The PDK used here is ASAP7 with modified .lib files: the timing, capacitance and power values were changed, while the .lef, .gds and wire RC files are unchanged. All results below are for the modified .lib, and differ from what the original PDK gives.

===== src/rtl/iq_unpacker.sv =====
// Assembles little-endian interleaved I/Q byte pairs into sign-extended, quantized samples.
// Optional `IQ_SAMPLE_COUNT_EN adds a 32-bit count of completed I/Q writes.
module iq_unpacker #(
  parameter int BYTE_WIDTH = 8,
  parameter int DATA_WIDTH = 32,
  parameter int QUANT_BITS = 10
) (
  input  logic                  clock,
  input  logic                  reset,
  input  logic [BYTE_WIDTH-1:0] in_dout,
  input  logic                  in_empty,
  output logic                  in_rd_en,
  output logic [DATA_WIDTH-1:0] i_out_din,
  input  logic                  i_out_full,
  output logic                  i_out_wr_en,
  output logic [DATA_WIDTH-1:0] q_out_din,
  input  logic                  q_out_full,
  output logic                  q_out_wr_en
`ifdef IQ_SAMPLE_COUNT_EN
  ,
  output logic [31:0]           sample_count
`endif
);

  typedef enum logic {S_READ, S_WRITE} state_t;

  state_t                    state_q, state_d;
  logic [1:0]                cnt_q, cnt_d;
  logic [4*BYTE_WIDTH-1:0]   asm_q, asm_d;
  logic [DATA_WIDTH-1:0]     i_ext, q_ext;

  always_ff @(posedge clock or posedge reset) begin
    if (reset) begin
      state_q <= S_READ;
      cnt_q   <= 2'd0;
      asm_q   <= '0;
    end else begin
      state_q <= state_d;
      cnt_q   <= cnt_d;
      asm_q   <= asm_d;
    end
  end

  // Enables are gated by reset so nothing is popped or written while it is held.
  always_comb begin
    state_d     = state_q;
    cnt_d       = cnt_q;
    asm_d       = asm_q;
    in_rd_en    = 1'b0;
    i_out_wr_en = 1'b0;
    q_out_wr_en = 1'b0;
    case (state_q)
      S_READ: begin
        in_rd_en = !in_empty && !reset;
        if (in_rd_en) begin
          asm_d[cnt_q*BYTE_WIDTH +: BYTE_WIDTH] = in_dout;
          cnt_d = cnt_q + 2'd1;
          if (cnt_q == 2'd3) state_d = S_WRITE;
        end
      end
      S_WRITE: begin
        i_out_wr_en = !i_out_full && !q_out_full && !reset;
        q_out_wr_en = i_out_wr_en;
        if (i_out_wr_en) state_d = S_READ;
      end
      default: state_d = S_READ;
    endcase
  end

  assign i_ext = {{(DATA_WIDTH-16){asm_q[15]}}, asm_q[15:0]};
  assign q_ext = {{(DATA_WIDTH-16){asm_q[31]}}, asm_q[31:16]};

  assign i_out_din = (state_q == S_WRITE) ? (i_ext << QUANT_BITS) : '0;
  assign q_out_din = (state_q == S_WRITE) ? (q_ext << QUANT_BITS) : '0;

`ifdef IQ_SAMPLE_COUNT_EN
  logic [31:0] count_q;

  always_ff @(posedge clock or posedge reset) begin
    if (reset) count_q <= 32'd0;
    else if (i_out_wr_en) count_q <= count_q + 32'd1;
  end

  assign sample_count = count_q;
`endif

endmodule


===== config.mk =====
export PLATFORM = asap7
export DESIGN_NAME = iq_unpacker
export DESIGN_NICKNAME = d
export VERILOG_FILES = /design/src/rtl/iq_unpacker.sv
export SDC_FILE = /design/constraint.sdc
export NUM_CORES = 1
export LEC_CHECK = 0
export BC_NLDM_LIB_FILES = /design/modified/asap7sc7p5t_AO_RVT_FF_nldm_211120.lib /design/modified/asap7sc7p5t_INVBUF_RVT_FF_nldm_220122.lib /design/modified/asap7sc7p5t_OA_RVT_FF_nldm_211120.lib /design/modified/asap7sc7p5t_SIMPLE_RVT_FF_nldm_211120.lib /design/modified/asap7sc7p5t_SEQ_RVT_FF_nldm_220123.lib
export BUFFER_PORTS_ARGS = -buffer_cell BUFx2_ASAP7_75t_R
export CORE_MARGIN = 1
export CORE_UTILIZATION = 46
export CORNER = BC
export CTS_CLUSTER_DIAMETER = 20
export DETAILED_ROUTE_END_ITERATION = 10
export GPL_TIMING_DRIVEN = 1
export PLACE_DENSITY = 0.88
export RECOVER_POWER = 100
export SETUP_SLACK_MARGIN = 2.0
export SLEW_MARGIN = 20
export SYNTH_ARGS = -nofsm -noshare
export SYNTH_HDL_FRONTEND = slang
export SYNTH_SLANG_ARGS = --single-unit

===== constraint.sdc =====
# times in ps, capacitances in fF
create_clock -name clock -period 195 [get_ports clock]
set_input_delay 48.75 -clock clock [delete_from_list [all_inputs] [get_ports clock]]
set_output_delay 48.75 -clock clock [all_outputs]
set_load 0.5 [all_outputs]

===== asap7_excerpts/config.mk =====
# Some lines of asap7/config.mk
# A value set with ?= is a default, which the design's own settings replace.
export DONT_USE_CELLS          = *x1p*_ASAP7* *xp*_ASAP7*
export DONT_USE_CELLS          += SDF* ICG*
export IO_PLACER_H             ?= M4
export IO_PLACER_V             ?= M5
export MIN_ROUTING_LAYER       ?= M2
export MIN_CLK_ROUTING_LAYER   ?= M4
export MAX_ROUTING_LAYER       ?= M7

===== asap7_excerpts/tech.lef =====
# Some lines of asap7/lef/asap7_tech_1x_201209.lef
LAYER M1
  TYPE ROUTING ;
  DIRECTION VERTICAL ;
  PITCH 0.036 ;
  WIDTH 0.018 ;
END M1
LAYER M2
  TYPE ROUTING ;
  DIRECTION HORIZONTAL ;
  WIDTH 0.018 ;
  PITCH 0.045 0.036 ;
END M2
LAYER M3
  TYPE ROUTING ;
  DIRECTION VERTICAL ;
  PITCH 0.036 ;
  WIDTH 0.018 ;
END M3
LAYER M4
  TYPE ROUTING ;
  DIRECTION HORIZONTAL ;
  PITCH 0.048 ;
  WIDTH 0.024 ;
END M4
LAYER M5
  TYPE ROUTING ;
  DIRECTION VERTICAL ;
  PITCH 0.048 ;
  WIDTH 0.024 ;
END M5
LAYER M6
  TYPE ROUTING ;
  DIRECTION HORIZONTAL ;
  PITCH 0.064 ;
  WIDTH 0.032 ;
END M6
LAYER M7
  TYPE ROUTING ;
  DIRECTION VERTICAL ;
  PITCH 0.064 ;
  WIDTH 0.032 ;
  TYPE ROUTING ;
  DIRECTION VERTICAL ;
END M7
# Some lines of asap7/lef/asap7sc7p5t_28_R_1x_220121a.lef
SITE asap7sc7p5t
  CLASS CORE ;
  SIZE 0.054 BY 0.270 ;
END asap7sc7p5t

===== asap7_excerpts/setRC.tcl =====
# Some lines of asap7/setRC.tcl
# kohm/um and fF/um, for estimates until the routed wires are extracted.
set_layer_rc -layer M2 -resistance 4.62311E-02 -capacitance 1.84542E-01
set_layer_rc -layer M3 -resistance 3.63251E-02 -capacitance 1.53955E-01
set_layer_rc -layer M4 -resistance 2.03083E-02 -capacitance 1.89434E-01
set_layer_rc -layer M5 -resistance 1.93005E-02 -capacitance 1.71593E-01
set_layer_rc -layer M6 -resistance 1.18619E-02 -capacitance 1.76146E-01
set_layer_rc -layer M7 -resistance 1.25311E-02 -capacitance 1.47030E-01
set_wire_rc -signal -resistance 3.23151E-02 -capacitance 1.73323E-01
set_wire_rc -clock -resistance 5.13971E-02 -capacitance 1.44549E-01

===== asap7_excerpts/modified/cells.lib =====
/* modified .lib (not the original values) */
/* Excerpt of the modified library that the flow read. It holds, for a selection of cell families,
   the type with the most total area after synthesis of run 1. It also covers part of the worst
   setup path after layout of run 1. Delay tables are given for some arcs of that path, cut to the
   rows and columns near its slews and loads. The other tables are samples, cut to their first index
   points. All files have the units and conditions of the first. Everything else is left out. */
/* /design/modified/asap7sc7p5t_AO_RVT_FF_nldm_211120.lib (modified) */
library (asap7sc7p5t_AO_RVT_FF_nldm_211120) {
  delay_model : table_lookup;
  capacitive_load_unit (1,ff);
  leakage_power_unit : "1pW";
  time_unit : "1ps";
  voltage_unit : "1V";
  nom_voltage : 0.77;
  lu_table_template (delay_template_7x7_x1) {
    variable_1 : input_net_transition;
    variable_2 : total_output_net_capacitance;
  }
  cell (AO21x1_ASAP7_75t_R) {
    area : 0.08748;
    leakage_power () {
      value : 95.9577;
    }
    pin (Y) {
      direction : output;
      function : "(A1 * A2) + (B)";
      max_capacitance : 46.08;
      timing () {
        related_pin : "A1";
        timing_sense : positive_unate;
        timing_type : combinational;
        cell_rise (delay_template_7x7_x1) {
          index_1 ("5, 10");
          index_2 ("0.72, 1.44");
          values ( \
            "12.3055, 14.5756", \
            "13.1817, 15.4555" \
          );
        }
      }
    }
    pin (A1) {
      direction : input;
      capacitance : 0.899012;
    }
    pin (A2) {
      direction : input;
      capacitance : 0.919551;
    }
    pin (B) {
      direction : input;
      capacitance : 0.919971;
    }
  }
}
/* /design/modified/asap7sc7p5t_INVBUF_RVT_FF_nldm_220122.lib (modified) */
library (asap7sc7p5t_INVBUF_RVT_FF_nldm_211120) {
  lu_table_template (delay_template_7x7_x1) {
    variable_1 : input_net_transition;
    variable_2 : total_output_net_capacitance;
  }
  power_lut_template (power_template_7x7_x1) {
    variable_1 : input_transition_time;
    variable_2 : total_output_net_capacitance;
  }
  cell (BUFx2_ASAP7_75t_R) {
    area : 0.0729;
    leakage_power () {
      value : 93.9369;
    }
    pin (Y) {
      direction : output;
      function : "A";
      max_capacitance : 92.16;
      internal_power () {
        related_pin : "A";
        rise_power (power_template_7x7_x1) {
          index_1 ("5, 10");
          index_2 ("1.44, 2.88, 5.76");
          values ( \
            "0.243332, 0.254436, 0.266222", \
            "0.236048, 0.245717, 0.256937" \
          );
        }
      }
    }
    pin (A) {
      direction : input;
      capacitance : 0.761695;
    }
  }
  cell (BUFx3_ASAP7_75t_R) {
    area : 0.08748;
    pin (Y) {
      direction : output;
      function : "A";
      max_capacitance : 92.16;
      timing () {
        related_pin : "A";
        timing_sense : positive_unate;
        timing_type : combinational;
        cell_rise (delay_template_7x7_x1) {
          index_1 ("20, 40, 80");
          index_2 ("5.76, 11.52, 23.04");
          values ( \
            "26.1048, 32.8429, 46.0108", \
            "30.7974, 37.6536, 50.7631", \
            "36.9522, 43.8345, 57.0227" \
          );
        }
        cell_fall (delay_template_7x7_x1) {
          index_1 ("20, 40");
          index_2 ("1.44, 2.88, 5.76");
          values ( \
            "21.5981, 23.6561, 27.1309", \
            "27.4648, 29.6877, 33.3166" \
          );
        }
      }
    }
    pin (A) {
      direction : input;
      capacitance : 0.915437;
    }
  }
  cell (INVx1_ASAP7_75t_R) {
    area : 0.04374;
    leakage_power () {
      value : 38.4871;
    }
    pin (Y) {
      direction : output;
      function : "!A";
      max_capacitance : 46.08;
      timing () {
        related_pin : "A";
        timing_sense : negative_unate;
        timing_type : combinational;
        cell_rise (delay_template_7x7_x1) {
          index_1 ("5, 10");
          index_2 ("0.72, 1.44, 2.88");
          values ( \
            "6.84692, 9.45037, 14.5483", \
            "8.79538, 11.6673, 16.7423" \
          );
        }
      }
    }
    pin (A) {
      direction : input;
      capacitance : 0.881994;
    }
  }
}
/* /design/modified/asap7sc7p5t_OA_RVT_FF_nldm_211120.lib (modified) */
library (asap7sc7p5t_OA_RVT_FF_nldm_211120) {
  lu_table_template (delay_template_7x7_x1) {
    variable_1 : input_net_transition;
    variable_2 : total_output_net_capacitance;
  }
  cell (OA21x2_ASAP7_75t_R) {
    area : 0.10206;
    leakage_power () {
      value : 79.3233;
    }
    pin (Y) {
      direction : output;
      function : "(A1 * B) + (A2 * B)";
      max_capacitance : 92.16;
      timing () {
        related_pin : "A1";
        timing_sense : positive_unate;
        timing_type : combinational;
        cell_rise (delay_template_7x7_x1) {
          index_1 ("5, 10");
          index_2 ("1.44, 2.88");
          values ( \
            "17.8315, 20.7166", \
            "19.4977, 22.3835" \
          );
        }
      }
    }
    pin (A1) {
      direction : input;
      capacitance : 0.754396;
    }
    pin (A2) {
      direction : input;
      capacitance : 0.791158;
    }
    pin (B) {
      direction : input;
      capacitance : 0.776312;
    }
  }
}
/* /design/modified/asap7sc7p5t_SIMPLE_RVT_FF_nldm_211120.lib (modified) */
library (asap7sc7p5t_SIMPLE_RVT_FF_nldm_250407) {
  lu_table_template (delay_template_7x7) {
    variable_1 : input_net_transition;
    variable_2 : total_output_net_capacitance;
  }
  power_lut_template (power_template_7x7) {
    variable_1 : input_transition_time;
    variable_2 : total_output_net_capacitance;
  }
  cell (AND5x1_ASAP7_75t_R) {
    area : 0.11664;
    cell_leakage_power : 72.2584;
    leakage_power () {
      value : 72.2584;
    }
    pin (Y) {
      direction : output;
      function : "(A * B * C * D * E)";
      max_capacitance : 368.64;
      timing () {
        related_pin : "A";
        timing_sense : positive_unate;
        timing_type : combinational;
        cell_rise (delay_template_7x7) {
          index_1 ("5, 10, 20");
          index_2 ("5.76, 11.52");
          values ( \
            "35.981, 50.7986", \
            "37.052, 51.8592", \
            "39.3962, 54.2178" \
          );
        }
      }
    }
    pin (A) {
      direction : input;
      capacitance : 0.695911;
    }
    pin (B) {
      direction : input;
      capacitance : 0.640878;
    }
    pin (C) {
      direction : input;
      capacitance : 0.63914;
    }
    pin (D) {
      direction : input;
      capacitance : 0.638744;
    }
    pin (E) {
      direction : input;
      capacitance : 0.689298;
    }
  }
  cell (NAND2x2_ASAP7_75t_R) {
    area : 0.1458;
    cell_leakage_power : 184.019;
    leakage_power () {
      value : 184.019;
    }
    pin (Y) {
      direction : output;
      function : "(!A) + (!B)";
      max_capacitance : 92.16;
      timing () {
        related_pin : "A";
        timing_sense : negative_unate;
        timing_type : combinational;
        cell_rise (delay_template_7x7) {
          index_1 ("5, 10, 20");
          index_2 ("1.44, 2.88");
          values ( \
            "7.47116, 9.42827", \
            "9.06816, 11.0371", \
            "11.8584, 14.2153" \
          );
        }
      }
    }
    pin (A) {
      direction : input;
      capacitance : 2.68684;
    }
    pin (B) {
      direction : input;
      capacitance : 2.84385;
    }
  }
  cell (NOR2x1_ASAP7_75t_R) {
    area : 0.08748;
    cell_leakage_power : 37.157;
    leakage_power () {
      value : 37.157;
    }
    pin (Y) {
      direction : output;
      function : "(!A * !B)";
      max_capacitance : 46.08;
      internal_power () {
        related_pin : "B";
        rise_power (power_template_7x7) {
          index_1 ("5, 10");
          index_2 ("0.72, 1.44");
          values ( \
            "0.611916, 0.626057", \
            "0.596193, 0.607921" \
          );
        }
      }
    }
    pin (A) {
      direction : input;
      capacitance : 1.04586;
    }
    pin (B) {
      direction : input;
      capacitance : 1.06002;
    }
  }
  cell (NOR2x2_ASAP7_75t_R) {
    area : 0.1458;
    pin (Y) {
      direction : output;
      function : "(!A * !B)";
      max_capacitance : 92.16;
      timing () {
        related_pin : "A";
        timing_sense : negative_unate;
        timing_type : combinational;
        cell_fall (delay_template_7x7) {
          index_1 ("10, 20, 40");
          index_2 ("5.76, 11.52");
          values ( \
            "18.0087, 26.9259", \
            "22.1231, 31.1066", \
            "28.5936, 39.2877" \
          );
        }
      }
    }
    pin (A) {
      direction : input;
      capacitance : 2.02398;
    }
    pin (B) {
      direction : input;
      capacitance : 2.13752;
    }
  }
  cell (OR4x1_ASAP7_75t_R) {
    area : 0.10206;
    cell_leakage_power : 61.4611;
    leakage_power () {
      value : 61.4611;
    }
    pin (Y) {
      direction : output;
      function : "(A) + (B) + (C) + (D)";
      max_capacitance : 46.08;
      timing () {
        related_pin : "A";
        timing_sense : positive_unate;
        timing_type : combinational;
        cell_rise (delay_template_7x7) {
          index_1 ("5, 10");
          index_2 ("0.72, 1.44");
          values ( \
            "8.9615, 10.8118", \
            "10.2419, 12.0945" \
          );
        }
      }
    }
    pin (A) {
      direction : input;
      capacitance : 0.689777;
    }
    pin (B) {
      direction : input;
      capacitance : 0.644327;
    }
    pin (C) {
      direction : input;
      capacitance : 0.642951;
    }
    pin (D) {
      direction : input;
      capacitance : 0.661965;
    }
  }
  cell (TIEHIx1_ASAP7_75t_R) {
    area : 0.04374;
    cell_leakage_power : 0.769713;
    leakage_power () {
      value : 0.769713;
    }
    pin (H) {
      direction : output;
      function : "1";
    }
  }
  cell (XNOR2x2_ASAP7_75t_R) {
    area : 0.16038;
    cell_leakage_power : 100.337;
    leakage_power () {
      value : 100.337;
    }
    pin (Y) {
      direction : output;
      function : "(A * B) + (!A * !B)";
      max_capacitance : 92.16;
      timing () {
        related_pin : "A";
        timing_sense : non_unate;
        timing_type : combinational;
        cell_rise (delay_template_7x7) {
          index_1 ("5, 10, 20");
          index_2 ("1.44, 2.88");
          values ( \
            "16.3809, 18.1721", \
            "17.2937, 19.0892", \
            "18.8912, 20.6844" \
          );
        }
      }
    }
    pin (A) {
      direction : input;
      capacitance : 1.09306;
    }
    pin (B) {
      direction : input;
      capacitance : 1.02448;
    }
  }
}
/* /design/modified/asap7sc7p5t_SEQ_RVT_FF_nldm_220123.lib (modified) */
library (asap7sc7p5t_SEQ_RVT_FF_nldm_220123) {
  lu_table_template (delay_template_7x7) {
    variable_1 : input_net_transition;
    variable_2 : total_output_net_capacitance;
  }
  power_lut_template (passive_power_template_7x1) {
    variable_1 : input_transition_time;
  }
  cell (DFFASRHQNx1_ASAP7_75t_R) {
    area : 0.37908;
    leakage_power () {
      value : 173.511;
    }
    pin (QN) {
      direction : output;
      function : "IQN";
      max_capacitance : 46.08;
      timing () {
        related_pin : "CLK";
        timing_sense : non_unate;
        timing_type : rising_edge;
        cell_rise (delay_template_7x7) {
          index_1 ("20, 40, 80");
          index_2 ("2.88, 5.76, 11.52");
          values ( \
            "52.5627, 62.6289, 79.7825", \
            "56.6482, 66.7136, 83.8602", \
            "62.0005, 72.0598, 89.2157" \
          );
        }
      }
    }
    pin (CLK) {
      direction : input;
      capacitance : 0.669192;
      internal_power () {
        when : "(!D * !RESETN * !SETN * !QN)";
        rise_power (passive_power_template_7x1) {
          index_1 ("5, 10");
          values ( \
            "0.37464, 0.369219" \
          );
        }
      }
    }
    pin (D) {
      direction : input;
      capacitance : 0.829161;
    }
    pin (RESETN) {
      direction : input;
      capacitance : 1.06787;
    }
    pin (SETN) {
      direction : input;
      capacitance : 1.54873;
    }
    ff (IQN,IQNN) {
      clear : "!SETN";
      clocked_on : "CLK";
      next_state : "!D";
      preset : "!RESETN";
    }
  }
}

(results with the modified .lib)
Use of the excerpt's cells after synthesis of run 1
Cells by type
  DFFASRHQNx1: number 35, total area 13.268 um2
  NOR2x1: number 33, total area 2.887 um2
  BUFx2: number 39, total area 2.843 um2
  OA21x2: number 16, total area 1.633 um2
  INVx1: number 35, total area 1.531 um2
  AO21x1: number 17, total area 1.487 um2
  AND5x1: number 8, total area 0.933 um2
  OR4x1: number 9, total area 0.919 um2
  BUFx3: number 4, total area 0.350 um2
  XNOR2x2: number 2, total area 0.321 um2
  NOR2x2: number 2, total area 0.292 um2
  NAND2x2: number 1, total area 0.146 um2
  TIEHIx1: number 1, total area 0.044 um2
  types not in the excerpt (9): number 28, total area 2.726 um2
  total: number 230, total area 29.379 um2

Worst setup path after layout of run 1, arc by arc
Loads are pin plus wire capacitance. Wire resistance can move a delay away from a plain table lookup.
Start of the path
  kind: flip-flop to output port
  clock arrival at the launching flip-flop: 54.0 ps
Arcs
  DFFASRHQNx1: pins CLK->QN, transitions rise->rise, input wire delay 0.0 ps, slew at the input 34.4 ps, output load 5.74 fF, cell delay 65.3 ps, output arrival 119.3 ps
  BUFx3: pins A->Y, transitions rise->rise, input wire delay 0.3 ps, slew at the input 46.3 ps, output load 8.01 fF, cell delay 33.9 ps, output arrival 153.5 ps
  NOR2x2: pins A->Y, transitions rise->fall, input wire delay 1.5 ps, slew at the input 26.8 ps, output load 6.72 fF, cell delay 25.7 ps, output arrival 180.7 ps
  BUFx3: pins A->Y, transitions fall->fall, input wire delay 0.7 ps, slew at the input 32.7 ps, output load 0.68 fF, cell delay 24.2 ps, output arrival 205.6 ps
End of the path
  data arrival time: 205.7 ps
  required time: 146.2 ps
  setup slack: -59.5 ps

(results with the modified .lib)
==> impl_results.md, run 1 <==
* First DRT Iteration DRCs at 58
* Top cells by area, synth: DFFASRHQNx1 45%, NOR2x1 9.8%, BUFx2 9.7%
* Final clock skew at 4.195 ps
* CTS buffer count at 5
* Multi-input gate area at 11.02 um2
* Via count at 2,160
* GRT overflow at 0
* CTS tree: built
* Outcome: finished with violations
* Cells along the critical path: BUFx3 > NOR2x2 > BUFx3
* M3 WL at 267 um
* Startpoint Class: register
* M4 WL at 84 um
* Synth cell count leaders: 39 x BUFx2, 35 x DFFASRHQNx1, 35 x INVx1
* WS Path Type: reg2out
* WHS at 22.04 ps
* Failing checks: negative setup slack
* RePlAce Congestion at 0.5053
* Register area at 13.27 um2
* Period minus WS final at 254.5 ps
* DIE AREA at 99.82 um2
* All-Layer GR Usage at 7.303%
* Slew Limit Fails at 0
* CTS Hold Bufs at 0
* CP max stage cell: DFFASRHQNx1
* WP data required at 146 ps
* Sequential element share of the synthesized area at 45.16%
* CP delay by family, top: flip-flops
* Maximum buffer depth of the clock tree at 2
* DRC viols at 0
* Distinct cells, synth at 22
* Initial core utilization at 47.27%
* Root Buffer: BUFx2
* Area Growth Syn to Fin at 25.11%
* Syn Inst Count at 230
* Max Cap Viol at 0
* Vias per cell at 5.745
* Worst R2R Setup Slack at -27 ps
* Routed len/inst at 1.540 um
* Worst min path class: in2reg
* Dpl hpwl at 456.5 um
* Reg2reg start: state_q$_DFF_PP0_
* I/O Pins at 80
* Hold wc startpoint: in_dout[5]
* Sum Neg Setup Slack at -3098 ps
* Worst setup path start: state_q$_DFF_PP0_
* Most frequent CP cell: BUFx3
* Final setup fails at 80
* Ys async rst share at 100.0%
* Maximum fanout along the worst path at 7
* H-tree depth at 2
* DRT M2 WL at 186 um
* Ys flop type: DFFASRHQNx1
* CP peak stage delay at 65 ps
* Slew HR at 62.95%
* Largest net degree at the start of global routing at 24
* DRT antenna net count at 0
* Die Y at 9.991 um
* Die W at 9.991 um
* Endpoint class of the critical path: primary output
* Synth top area share at 45.16%
* Detailed Routing Iterations Pass 1 at 4
* CORE AREA at 62.15 um2
* Clock transition at path regs at 36 ps
* Layout fillers at 331
* Maximum vdd drop at 0.009248 V
* Yosys top cell by area: DFFASRHQNx1
* Ant. Diodes at 0
* First-pass GRT wire length at 922 um
* Yosys warns at 1
* Syn_area_per_cell at 0.1277 um2
* Power Dens Cells at 45,570 nW/um2
* IO Port Bufs at 59
* Drt total wl at 579 um
* LEAKAGE at 16.59 nW
* Rows at 29
* Vias in the first global route at 2,036
* RSZ-0062 raised after global routing: true
* CP arrival at 206 ps
* Flops & latches, synth at 35
* Layout net count at 331
* Final worst slack at -59.45 ps
* Final period util at 130.5%
* Most common cell in the netlist: BUFx2
* Post-layout util at 59.14%
* Syn Std Cell Area at 29.38 um2
* Share of cells above drive strength 1 at 35.53%
* Worst Path Buf+Inv at 2
* F_max at 3.930 GHz
* Worst-skew pair later-pin latency at 54 ps
* Hold Vio Cnt, Final at 0
* Worst Tran Pin Value at 118.6 ps
* Sink Count at 35
## stage by stage
stage               instance area, um2  setup slack [ps]  cells  total power, W
global placement                 35.50             8.140    367        0.001424
floorplan                        31.86             3.008    283        0.001257
finish                           36.76            -59.45    376        0.001675
global route                     36.76            -67.25    376        0.001732
CTS                              36.63            -57.35    375        0.001666
detailed placement               35.50             5.544    367        0.001435
## tightest hold or removal path: stages
cell and delay, ps:
BUFx2 18, AND4x1 13, AO21x1 13
## cells in the final DEF, fill, tap and decap left out, types with 2 or more instances in the layout
cell	instances
BUFx2	54
OA21x2	16
AO21x1	17
AND5x1	8
OR4x1	8
TIEHIx1	35
DFFASRHQNx1	35
AND2x2	2
BUFx3	21
NOR2x1	30
OR3x1	9
NOR2x2	5
INVx2	2
BUFx6f	4
AND4x1	8
TIELOx1	20
INVx1	34
XNOR2x2	2
## cell type report
class | instances | share of cell area (%)
tie | 55 | 6.545
sequential | 35 | 36.10
tap | 58 | 4.601
inverter | 36 | 4.363
multi-input combinational | 111 | 29.99
timing repair buffer | 74 | 16.30
clock buffer | 7 | 2.102
## metal layers
metal / part of all wire (%) / track usage (%)
M3: 46 / 13.29
M7: 0 / 0
M2: 32 / 15.64
M6: 0 / 0
M5: 6.9 / 3.942
M4: 15 / 3.205
## final timing paths
path                                               to  cells after the start
worst max-delay path                    q_out_din[30]                      3
worst min-delay path             asm_q[5]$_DFFE_PP0P_                      3
worst max register to register   asm_q[7]$_DFFE_PP0P_                      6
worst min register to register  asm_q[14]$_DFFE_PP0P_                      2
max in group asynchronous       asm_q[21]$_DFFE_PP0P_                      3
min in group asynchronous        asm_q[5]$_DFFE_PP0P_                      3
## repair_timing
item                       CTS  global route
pin swaps                    7             1
resized for setup           16             5
setup endpoints to repair   55            79
setup buffers                1             1
## report_power, final
part | total [W] | switching (W) | internal (W) | leakage, nW
Clock | 0.000207 | 0.000106 | 0.000100 | 0.646
Combinational | 0.000807 | 0.000406 | 0.000400 | 12.2
Sequential | 0.000662 | 0.000134 | 0.000528 | 3.73
## cell families (layout without fill, tap and decap cells)
| group | count (synthesis) | count (layout) | share of synthesized area (%) |
|---|---|---|---|
| buffers and inverters | 82 | 117 | 17.77 |
| AND/OR/NAND/NOR | 76 | 76 | 25.06 |
| flip-flops | 35 | 35 | 45.16 |
| AO/OA/AOI/OAI | 33 | 33 | 10.62 |
| other | 2 | 55 | 0.2978 |
| XOR/XNOR | 2 | 2 | 1.092 |
## registers in the layout, indices dropped and copies added (netlist names)
name	cells
cnt_q	2
asm_q	32
state_q	1
No activity file was read; power rests on OpenSTA's default activity.
==> run 2: changes to the inputs <==
==> config.mk (replaced) <==
export PLATFORM = asap7
export DESIGN_NAME = iq_unpacker
export DESIGN_NICKNAME = d
export VERILOG_FILES = /design/src/rtl/iq_unpacker.sv
export SDC_FILE = /design/constraint.sdc
export NUM_CORES = 1
export LEC_CHECK = 0
export ABC_AREA = 1
export BC_NLDM_LIB_FILES = /design/modified/asap7sc7p5t_AO_RVT_FF_nldm_211120.lib /design/modified/asap7sc7p5t_INVBUF_RVT_FF_nldm_220122.lib /design/modified/asap7sc7p5t_OA_RVT_FF_nldm_211120.lib /design/modified/asap7sc7p5t_SIMPLE_RVT_FF_nldm_211120.lib /design/modified/asap7sc7p5t_SEQ_RVT_FF_nldm_220123.lib
export BUFFER_PORTS_ARGS = -buffer_cell BUFx2_ASAP7_75t_R
export CORE_MARGIN = 1
export CORE_UTILIZATION = 48
export CORNER = BC
export CTS_CLUSTER_DIAMETER = 20
export DETAILED_ROUTE_END_ITERATION = 10
export GPL_TIMING_DRIVEN = 1
export PLACE_DENSITY = 0.9
export RECOVER_POWER = 100
export SETUP_SLACK_MARGIN = 2.0
export SLEW_MARGIN = 25
export SYNTH_ARGS = -nofsm -noshare
export SYNTH_HDL_FRONTEND = slang
export SYNTH_SLANG_ARGS = --single-unit
(results with the modified .lib)
==> run 2 against run 1 <==
Compared with the run above:
- the run still ends with negative setup slack unresolved
- sequential power decreased by 3%
- synthesized cell count up 20%
- clock power fell by 2%
- flip-flop and latch count is the same
- fmax decreased by 0.97%
- combinational power rose by 15%
- via count rose by 15%
- hold slack worse by 6.5 ps
- power up 5.9%
- critical path type unchanged
- critical endpoint is now q_out_din[22]
- critical path depth increased by 1
- wire length increased by 23%
==> impl_results.md, run 2 <==
* CTS buffer count at 5 (unchanged)
* Worst min path class: in2async
* Worst R2R Setup Slack at -2 ps (+25 ps)
* Distinct cells, synth at 20 (-9.1%)
* F_max at 3.892 GHz (-0.97%)
* RSZ-0062 raised after global routing: true
* Final period util at 131.8% (+1.3 points)
* DRC viols at 0 (unchanged)
* WS Path Type: reg2out
* Flops & latches, synth at 35 (unchanged)
* Commonest non-fill, non-tap cell in the layout: INVx1
* Maximum buffer depth of the clock tree at 2 (unchanged)
* CP peak stage delay at 63 ps (-2 ps)
* Sink Count at 35 (unchanged)
* CP max stage cell: DFFASRHQNx1
* Root Buffer: BUFx2
* Dpl hpwl at 529.1 um (+16%)
* Hold Vio Cnt, Final at 0 (unchanged)
* Initial core utilization at 49.91% (+2.6 points)
* Share of cells above drive strength 1 at 32.41% (-3.1 points)
* DIE AREA at 108.1 um2 (+8.3%)
* Clock transition at path regs at 39 ps (+3 ps)
* Biggest regs: asm_q (32), cnt_q (2), state_q (1)
* Vias in the first global route at 2,336 (+15%)
* Layout net count at 373 (+13%)
* Slew Limit Fails at 0 (unchanged)
* Ys flop type: DFFASRHQNx1
* Period minus WS final at 257.0 ps (+2.500 ps)
* Slew HR at 61.60% (-1.3 points)
* CTS tree: built
* Worst setup path start: state_q$_DFF_PP0_
* Ys async rst share at 100.0% (unchanged)
* Adder-cell share of the synthesized area at 0% (unchanged)
* Routed len/inst at 1.698 um (+10%)
* Sequential element share of the synthesized area at 39.21% (-6.0 points)
* WHS at 15.58 ps (-6.458 ps)
* Most common cell in the netlist: INVx1
* Post-synthesis compound-gate area fraction at 11.81% (+1.2 points)
* Detailed Routing Iterations Pass 1 at 4 (unchanged)
* Largest family of logic cells by synthesized area: simple AND/OR/NAND/NOR gates
* Maximum fanout along the worst path at 8 (+1)
* Sum Neg Setup Slack at -2615 ps (+483.5 ps)
* Yosys top cell by area: DFFASRHQNx1
* Worst-skew pair later-pin latency at 56 ps (+2 ps)
* Most flop-heavy register: asm_q
* Xor/xnor cell area share of the yosys netlist at 0.4739% (-0.62 points)
* Syn Std Cell Area at 33.84 um2 (+15%)
* Via count at 2,487 (+15%)
* Outcome: finished with violations
* IO Port Bufs at 59 (unchanged)
* Total Power at 0.001773 W (+5.9%)
* Final worst slack at -61.95 ps (-2.500 ps)
* Ant. Diodes at 0 (unchanged)
* Yosys warns at 1 (unchanged)
* Area Growth Syn to Fin at 26.89%
* Cells along the critical path: BUFx6f > BUFx12f > NOR2x2 > BUFx3
* WP data required at 146 ps (about the same)
* LEAKAGE at 21.05 nW (+27%)
* Post-layout util at 63.33% (+4.2 points)
* Failing checks: negative setup slack
* Die Y at 10.40 um (+4.1%)
* Final setup fails at 54 (-33%)
* CORE AREA at 67.80 um2 (+9.1%)
* Worst Tran Pin Value at 122.9 ps (+4.296 ps)
* DRT antenna net count at 0 (unchanged)
* Synth top area share at 39.21% (-6.0 points)
* Reg2reg start: state_q$_DFF_PP0_
* Top cells by area, synth: DFFASRHQNx1 39%, OAI21x1 11%, OR4x1 9.7%
* Endpoint class of the critical path: primary output
* First-pass GRT wire length at 1137 um (+23%)
* First DRT Iteration DRCs at 90 (+55%)
* All-Layer GR Usage at 8.074% (+0.77 points)
* Die W at 10.40 um (+4.1%)
* Most frequent cells in the layout: 43 x INVx1, 39 x BUFx3, 36 x NAND2x1
* Largest net degree at the start of global routing at 33 (+38%)
* Startpoint Class: register
* I/O Pins at 80 (unchanged)
* RePlAce Congestion at 0.5156 (+2.0%)
* Drt total wl at 715 um (+23%)
* Worst Path Buf+Inv at 3 (+1)
* Area share of and/or/nand/nor cells after synthesis at 29.43% (+4.4 points)
* CP delay by family, top: buffers and inverters
* H-tree depth at 2 (unchanged)
* Vias per cell at 5.907 (+2.8%)
* CP arrival at 208 ps (+3 ps)
* Final clock skew at 6.483 ps (+2.288 ps)
* Maximum vdd drop at 0.01048 V (+13%)
* Rows at 30 (+3.4%)
* Syn Inst Count at 275 (+20%)
* Power Dens Cells at 41,300 nW/um2 (-9.4%)
* Synth cell count leaders: 43 x INVx1, 42 x BUFx2, 36 x NAND2x1
* Max reg flops at 32 (unchanged)
* GRT overflow at 0 (unchanged)
* Syn_area_per_cell at 0.1231 um2 (-3.7%)
* Max Cap Viol at 0 (unchanged)
run 2: changes by cell type after synthesis, sizes merged, moves of 9 or more:
cell and change:
OA21 -16, OR4 +23, NAND2 +36, OAI21 +33, INV +9, AO21 -17, AND4 -9, OR3 -10
run 2: through the flow:
step | std cells | setup slack [ps] | cell area [um2]
CTS | 420 | -61.47 | 42.66
global placement | 409 | 2.595 | 39.45
detailed placement | 409 | 0.6746 | 39.45
floorplan | 328 | 2.282 | 36.20
global route | 421 | -67.52 | 42.94
finish | 421 | -61.95 | 42.94
run 2: layout make-up:
cell class	instances	area [um2]
multi-input combinational	142	15.57
tie	55	2.406
timing repair buffer	76	7.188
fill	349	24.86
tap	60	1.750
inverter	45	2.012
sequential	35	13.27
clock buffer	8	0.7436
run 2: power by group:
| part | leakage [nW] | switching, W | internal [W] |
|---|---|---|---|
| sequential | 3.60 | 0.000151 | 0.000492 |
| clock | 0.575 | 0.000113 | 0.0000892 |
| combinational | 16.9 | 0.000554 | 0.000374 |
run 2: cell families after synthesis:
logic type | after synthesis
DFF | 35
and+or+nand+nor | 107
other | 2
buffers and inverters | 96
xor gates and xnor gates | 1
AOI/OAI and AO/OA | 34
run 2: worst reg2reg max path: cells and delay by family, from the launching register on:
family | cells | stage delay [ps]
and+or+nand+nor | 2 | 46
buffers and inverters | 3 | 72
DFF | 1 | 63
run 2: path summary, 6_finish.rpt:
check | to | cells past startpoint
min reg2reg | asm_q[25]$_DFFE_PP0P_ | 3
max | q_out_din[22] | 4
min | asm_q[13]$_DFFE_PP0P_ | 2
min in group clock | state_q$_DFF_PP0_ | 3
max in group asynchronous | asm_q[3]$_DFFE_PP0P_ | 3
max reg2reg | asm_q[25]$_DFFE_PP0P_ | 5
run 2: repair_timing:
item,in CTS,in global routing
pin swaps,5,13
setup buffers,2,2
cloned,1,0
resized for setup,65,10
setup endpoints to repair,79,79
hold buffers,0,0
run 2: routing by layer:
layer | vias up | global-route usage (%) | wire (um) | share of wire [%]
M6 | 0 | 0 | 0 | 0
M7 | - | 0 | 0 | 0
M3 | 204 | 16.36 | 365 | 51
M4 | 42 | 3.326 | 94 | 13
M5 | 0 | 1.922 | 25 | 3.5
M2 | 1300 | 17.69 | 229 | 32
M1 | 941 | - | - | -
==> run 3: changes to the inputs <==
--- a/config.mk
+++ b/config.mk
@@ -13,8 +13,8 @@
 export CORNER = BC
 export CTS_CLUSTER_DIAMETER = 20
 export DETAILED_ROUTE_END_ITERATION = 10
-export GPL_TIMING_DRIVEN = 1
-export PLACE_DENSITY = 0.9
+export GPL_TIMING_DRIVEN = 0
+export PLACE_DENSITY_LB_ADDON = 0.25
 export RECOVER_POWER = 100
 export SETUP_SLACK_MARGIN = 2.0
 export SLEW_MARGIN = 25
(results with the modified .lib)
==> run 3 against run 2 <==
Compared with the run above:
- the flow still finishes with violations (negative setup slack)
- sequential power down 5.9%
- combinational power up 7.5%
- hold slack worse by 1.7 ps
- sequential share of layout area down 1.9 points
- clock-buffer cell count down 2
- clock power down 28%
- die area unchanged
- global-route usage down 0.074 points
- via count up 0.20%
- critical path depth up 2
- cell area up 6.4%
- non-clock buffer count up 49
- critical path type unchanged
- largest power group unchanged
- highest routed layer unchanged
==> impl_results.md, run 3 (same netlist as run 2, synthesis figures left out) <==
* Sequential share of power at 34.6% (-1.7 points)
* Clock share of power at 8.3% (-3.1 points)
* Maximum fanout along the worst path at 8 (unchanged)
* WS Path Type: reg2out
* Total Power at 0.001748 W (-1.4%)
* P_int at 0.0009754 W (+2.1%)
* Maximum vdd drop at 0.008373 V (-20%)
* Ant. Diodes at 0 (unchanged)
* First DRT Iteration DRCs at 25 (-72%)
* Worst Tran Pin Value at 77.64 ps (-45.23 ps)
* Routed len/inst at 1.489 um (-12%)
* Dpl hpwl at 541.8 um (+2.4%)
* LEAKAGE at 24.97 nW (+19%)
* Worst min path class: in2async
* CORE AREA at 67.80 um2 (unchanged)
* Drt total wl at 697 um (-2.5%)
* GRT overflow at 0 (unchanged)
* Max Cap Viol at 0 (unchanged)
* Hold Vio Cnt, Final at 0 (unchanged)
* M2 Resource Use GR at 17.57% (-0.12 points)
* Vias per cell at 5.325 (-9.9%)
* Slew Limit Fails at 0 (unchanged)
* Final clock skew at 4.882 ps (-1.602 ps)
* H-tree depth at 2 (unchanged)
* Switching power at 0.0007729 W (-5.5%)
* Die W at 10.40 um (unchanged)
* RSZ-0062 raised after global routing: true
* All-Layer GR Usage at 8.001% (-0.074 points)
* M4 Use GR at 3.326% (unchanged)
* M3 usage in global routing at 15.85% (-0.51 points)
* DIE AREA at 108.1 um2 (unchanged)
* Commonest non-fill, non-tap cell in the layout: BUFx2
* First-pass GRT wire length at 1116 um (-1.8%)
* Post-layout util at 67.40% (+4.1 points)
* Largest net degree at the start of global routing at 15 (-55%)
* Final period util at 133.6% (+1.8 points)
* Die Y at 10.40 um (unchanged)
* CP max stage cell: DFFASRHQNx1
* Sink Count at 35 (unchanged)
* F_max at 3.839 GHz (-1.4%)
* Initial core utilization at 49.91% (unchanged)
* Via count at 2,492 (+0.20%)
* Max reg flops at 32 (unchanged)
* Slew HR at 75.74% (+14 points)
* IO Port Bufs at 59 (unchanged)
* Clock transition at path regs at 33 ps (-6 ps)
* CP delay by family, top: buffers and inverters
* CTS buffer count at 5 (unchanged)
* Most frequent CP cell: BUFx6f
* Layout net count at 422 (+13%)
* Sw Share at 44.21% (-1.9 points)
* DRT antenna net count at 0 (unchanged)
* Power Dens Cells at 38,260 nW/um2 (-7.4%)
* Worst Path Buf+Inv at 5 (+2)
* RePlAce Congestion at 0.5277 (+2.3%)
* Outcome: finished with violations
* Final worst slack at -65.49 ps (-3.534 ps)
* WP data required at 146 ps (about the same)
* Detailed Routing Iterations Pass 1 at 2 (-2)
* Root Buffer: BUFx2
* Startpoint Class: register
* Combinational share of power at 57.1% (+4.8 points)
* Share of cells above drive strength 1 at 35.29% (+2.9 points)
* CTS tree: built
* Area Growth Syn to Fin at 35.03%
* Rows at 30 (unchanged)
* Failing checks: negative setup slack
* Layout fillers at 397 (+14%)
* Worst-skew pair later-pin latency at 53 ps (-3 ps)
* Most flop-heavy register: asm_q
* Period minus WS final at 260.5 ps (+3.534 ps)
* Most frequent cells in the layout: 74 x BUFx2, 41 x INVx1, 36 x BUFx3, 36 x NAND2x1
* CP peak stage delay at 52 ps (-12 ps)
* DRC viols at 0 (unchanged)
* Most Crowded Layer GR: M2
* CTS Hold Bufs at 0 (unchanged)
* Maximum buffer depth of the clock tree at 2 (unchanged)
* Endpoint class of the critical path: primary output
* Cells along the critical path: BUFx12 > INVx6 > BUFx6f > AND2x4 > BUFx6f > BUFx6f
* CP arrival at 212 ps (+4 ps)
* I/O Pins at 80 (unchanged)
* Vias in the first global route at 2,449 (+4.8%)
* Final setup fails at 57 (+5.6%)
* Biggest regs: asm_q (32), cnt_q (2), state_q (1)
-- run 3: power groups by stage --
stage | Clock (W) | Sequential [W] | Combinational, W
global route | 0.000154 | 0.000615 | 0.00104
floorplan | 0 | 0.000604 | 0.000715
CTS | 0.000147 | 0.000606 | 0.000959
detailed placement | 0 | 0.000614 | 0.000868
finish | 0.000145 | 0.000605 | 0.000998
global placement | 0 | 0.000612 | 0.000857
-- run 3: layout make-up --
| type | count | area (um2) | area share (%) |
|---|---|---|---|
| plain buffers | 51 | 5.234 | 11.46 |
| clock buffers | 6 | 0.4374 | 0.9572 |
| inverters | 45 | 2.085 | 4.563 |
| multi-input cells | 142 | 14.35 | 31.40 |
| flip-flops and latches | 35 | 13.27 | 29.04 |
| well taps | 60 | 1.750 | 3.829 |
| tie cells | 55 | 2.406 | 5.265 |
| repair buffers | 74 | 6.167 | 13.50 |
-- run 3: layer usage --
layer | vias to the layer above | routed length [um]
M1 | 1037 | -
M2 | 1246 | 250
M3 | 167 | 343
M4 | 42 | 77
M5 | 0 | 25
M6 | 0 | 0
M7 | - | 0
-- run 3: worst paths after layout --
path	start	to	slack, ps	cells past startpoint
worst max-delay path	state_q$_DFF_PP0_	q_out_wr_en	-65	6
worst min-delay path	reset	state_q$_DFF_PP0_	14	2
worst max register to register	cnt_q[1]$_DFFE_PP0P_	asm_q[0]$_DFFE_PP0P_	-2	5
worst min register to register	asm_q[24]$_DFFE_PP0P_	asm_q[24]$_DFFE_PP0P_	55	3
max in group asynchronous	reset	asm_q[21]$_DFFE_PP0P_	103	3
min in group clock	i_out_full	state_q$_DFF_PP0_	22	3
-- run 3: per-stage QoR --
stage	setup slack, ps	hold WS [ps]	std cells	setup TNS [ps]	area [um2]
after CTS	-65.27	14.98	463	-2761	45.02
after global routing	-73.72	12.67	468	-3288	45.69
after detailed placement	-46.37	55.04	449	-607.6	42.56
after floorplan	2.282	53.11	328	0	36.20
after global placement	-44.01	54.62	447	-908.3	42.25
final	-65.49	13.87	468	-2748	45.69
-- run 3: repair_timing --
action | in CTS | in global routing
pin swaps | 1 | 1
gates cloned | 0 | 3
gates resized for setup | 54 | 15
setup buffers | 8 | 3
endpoints found under the setup margin | 49 | 80
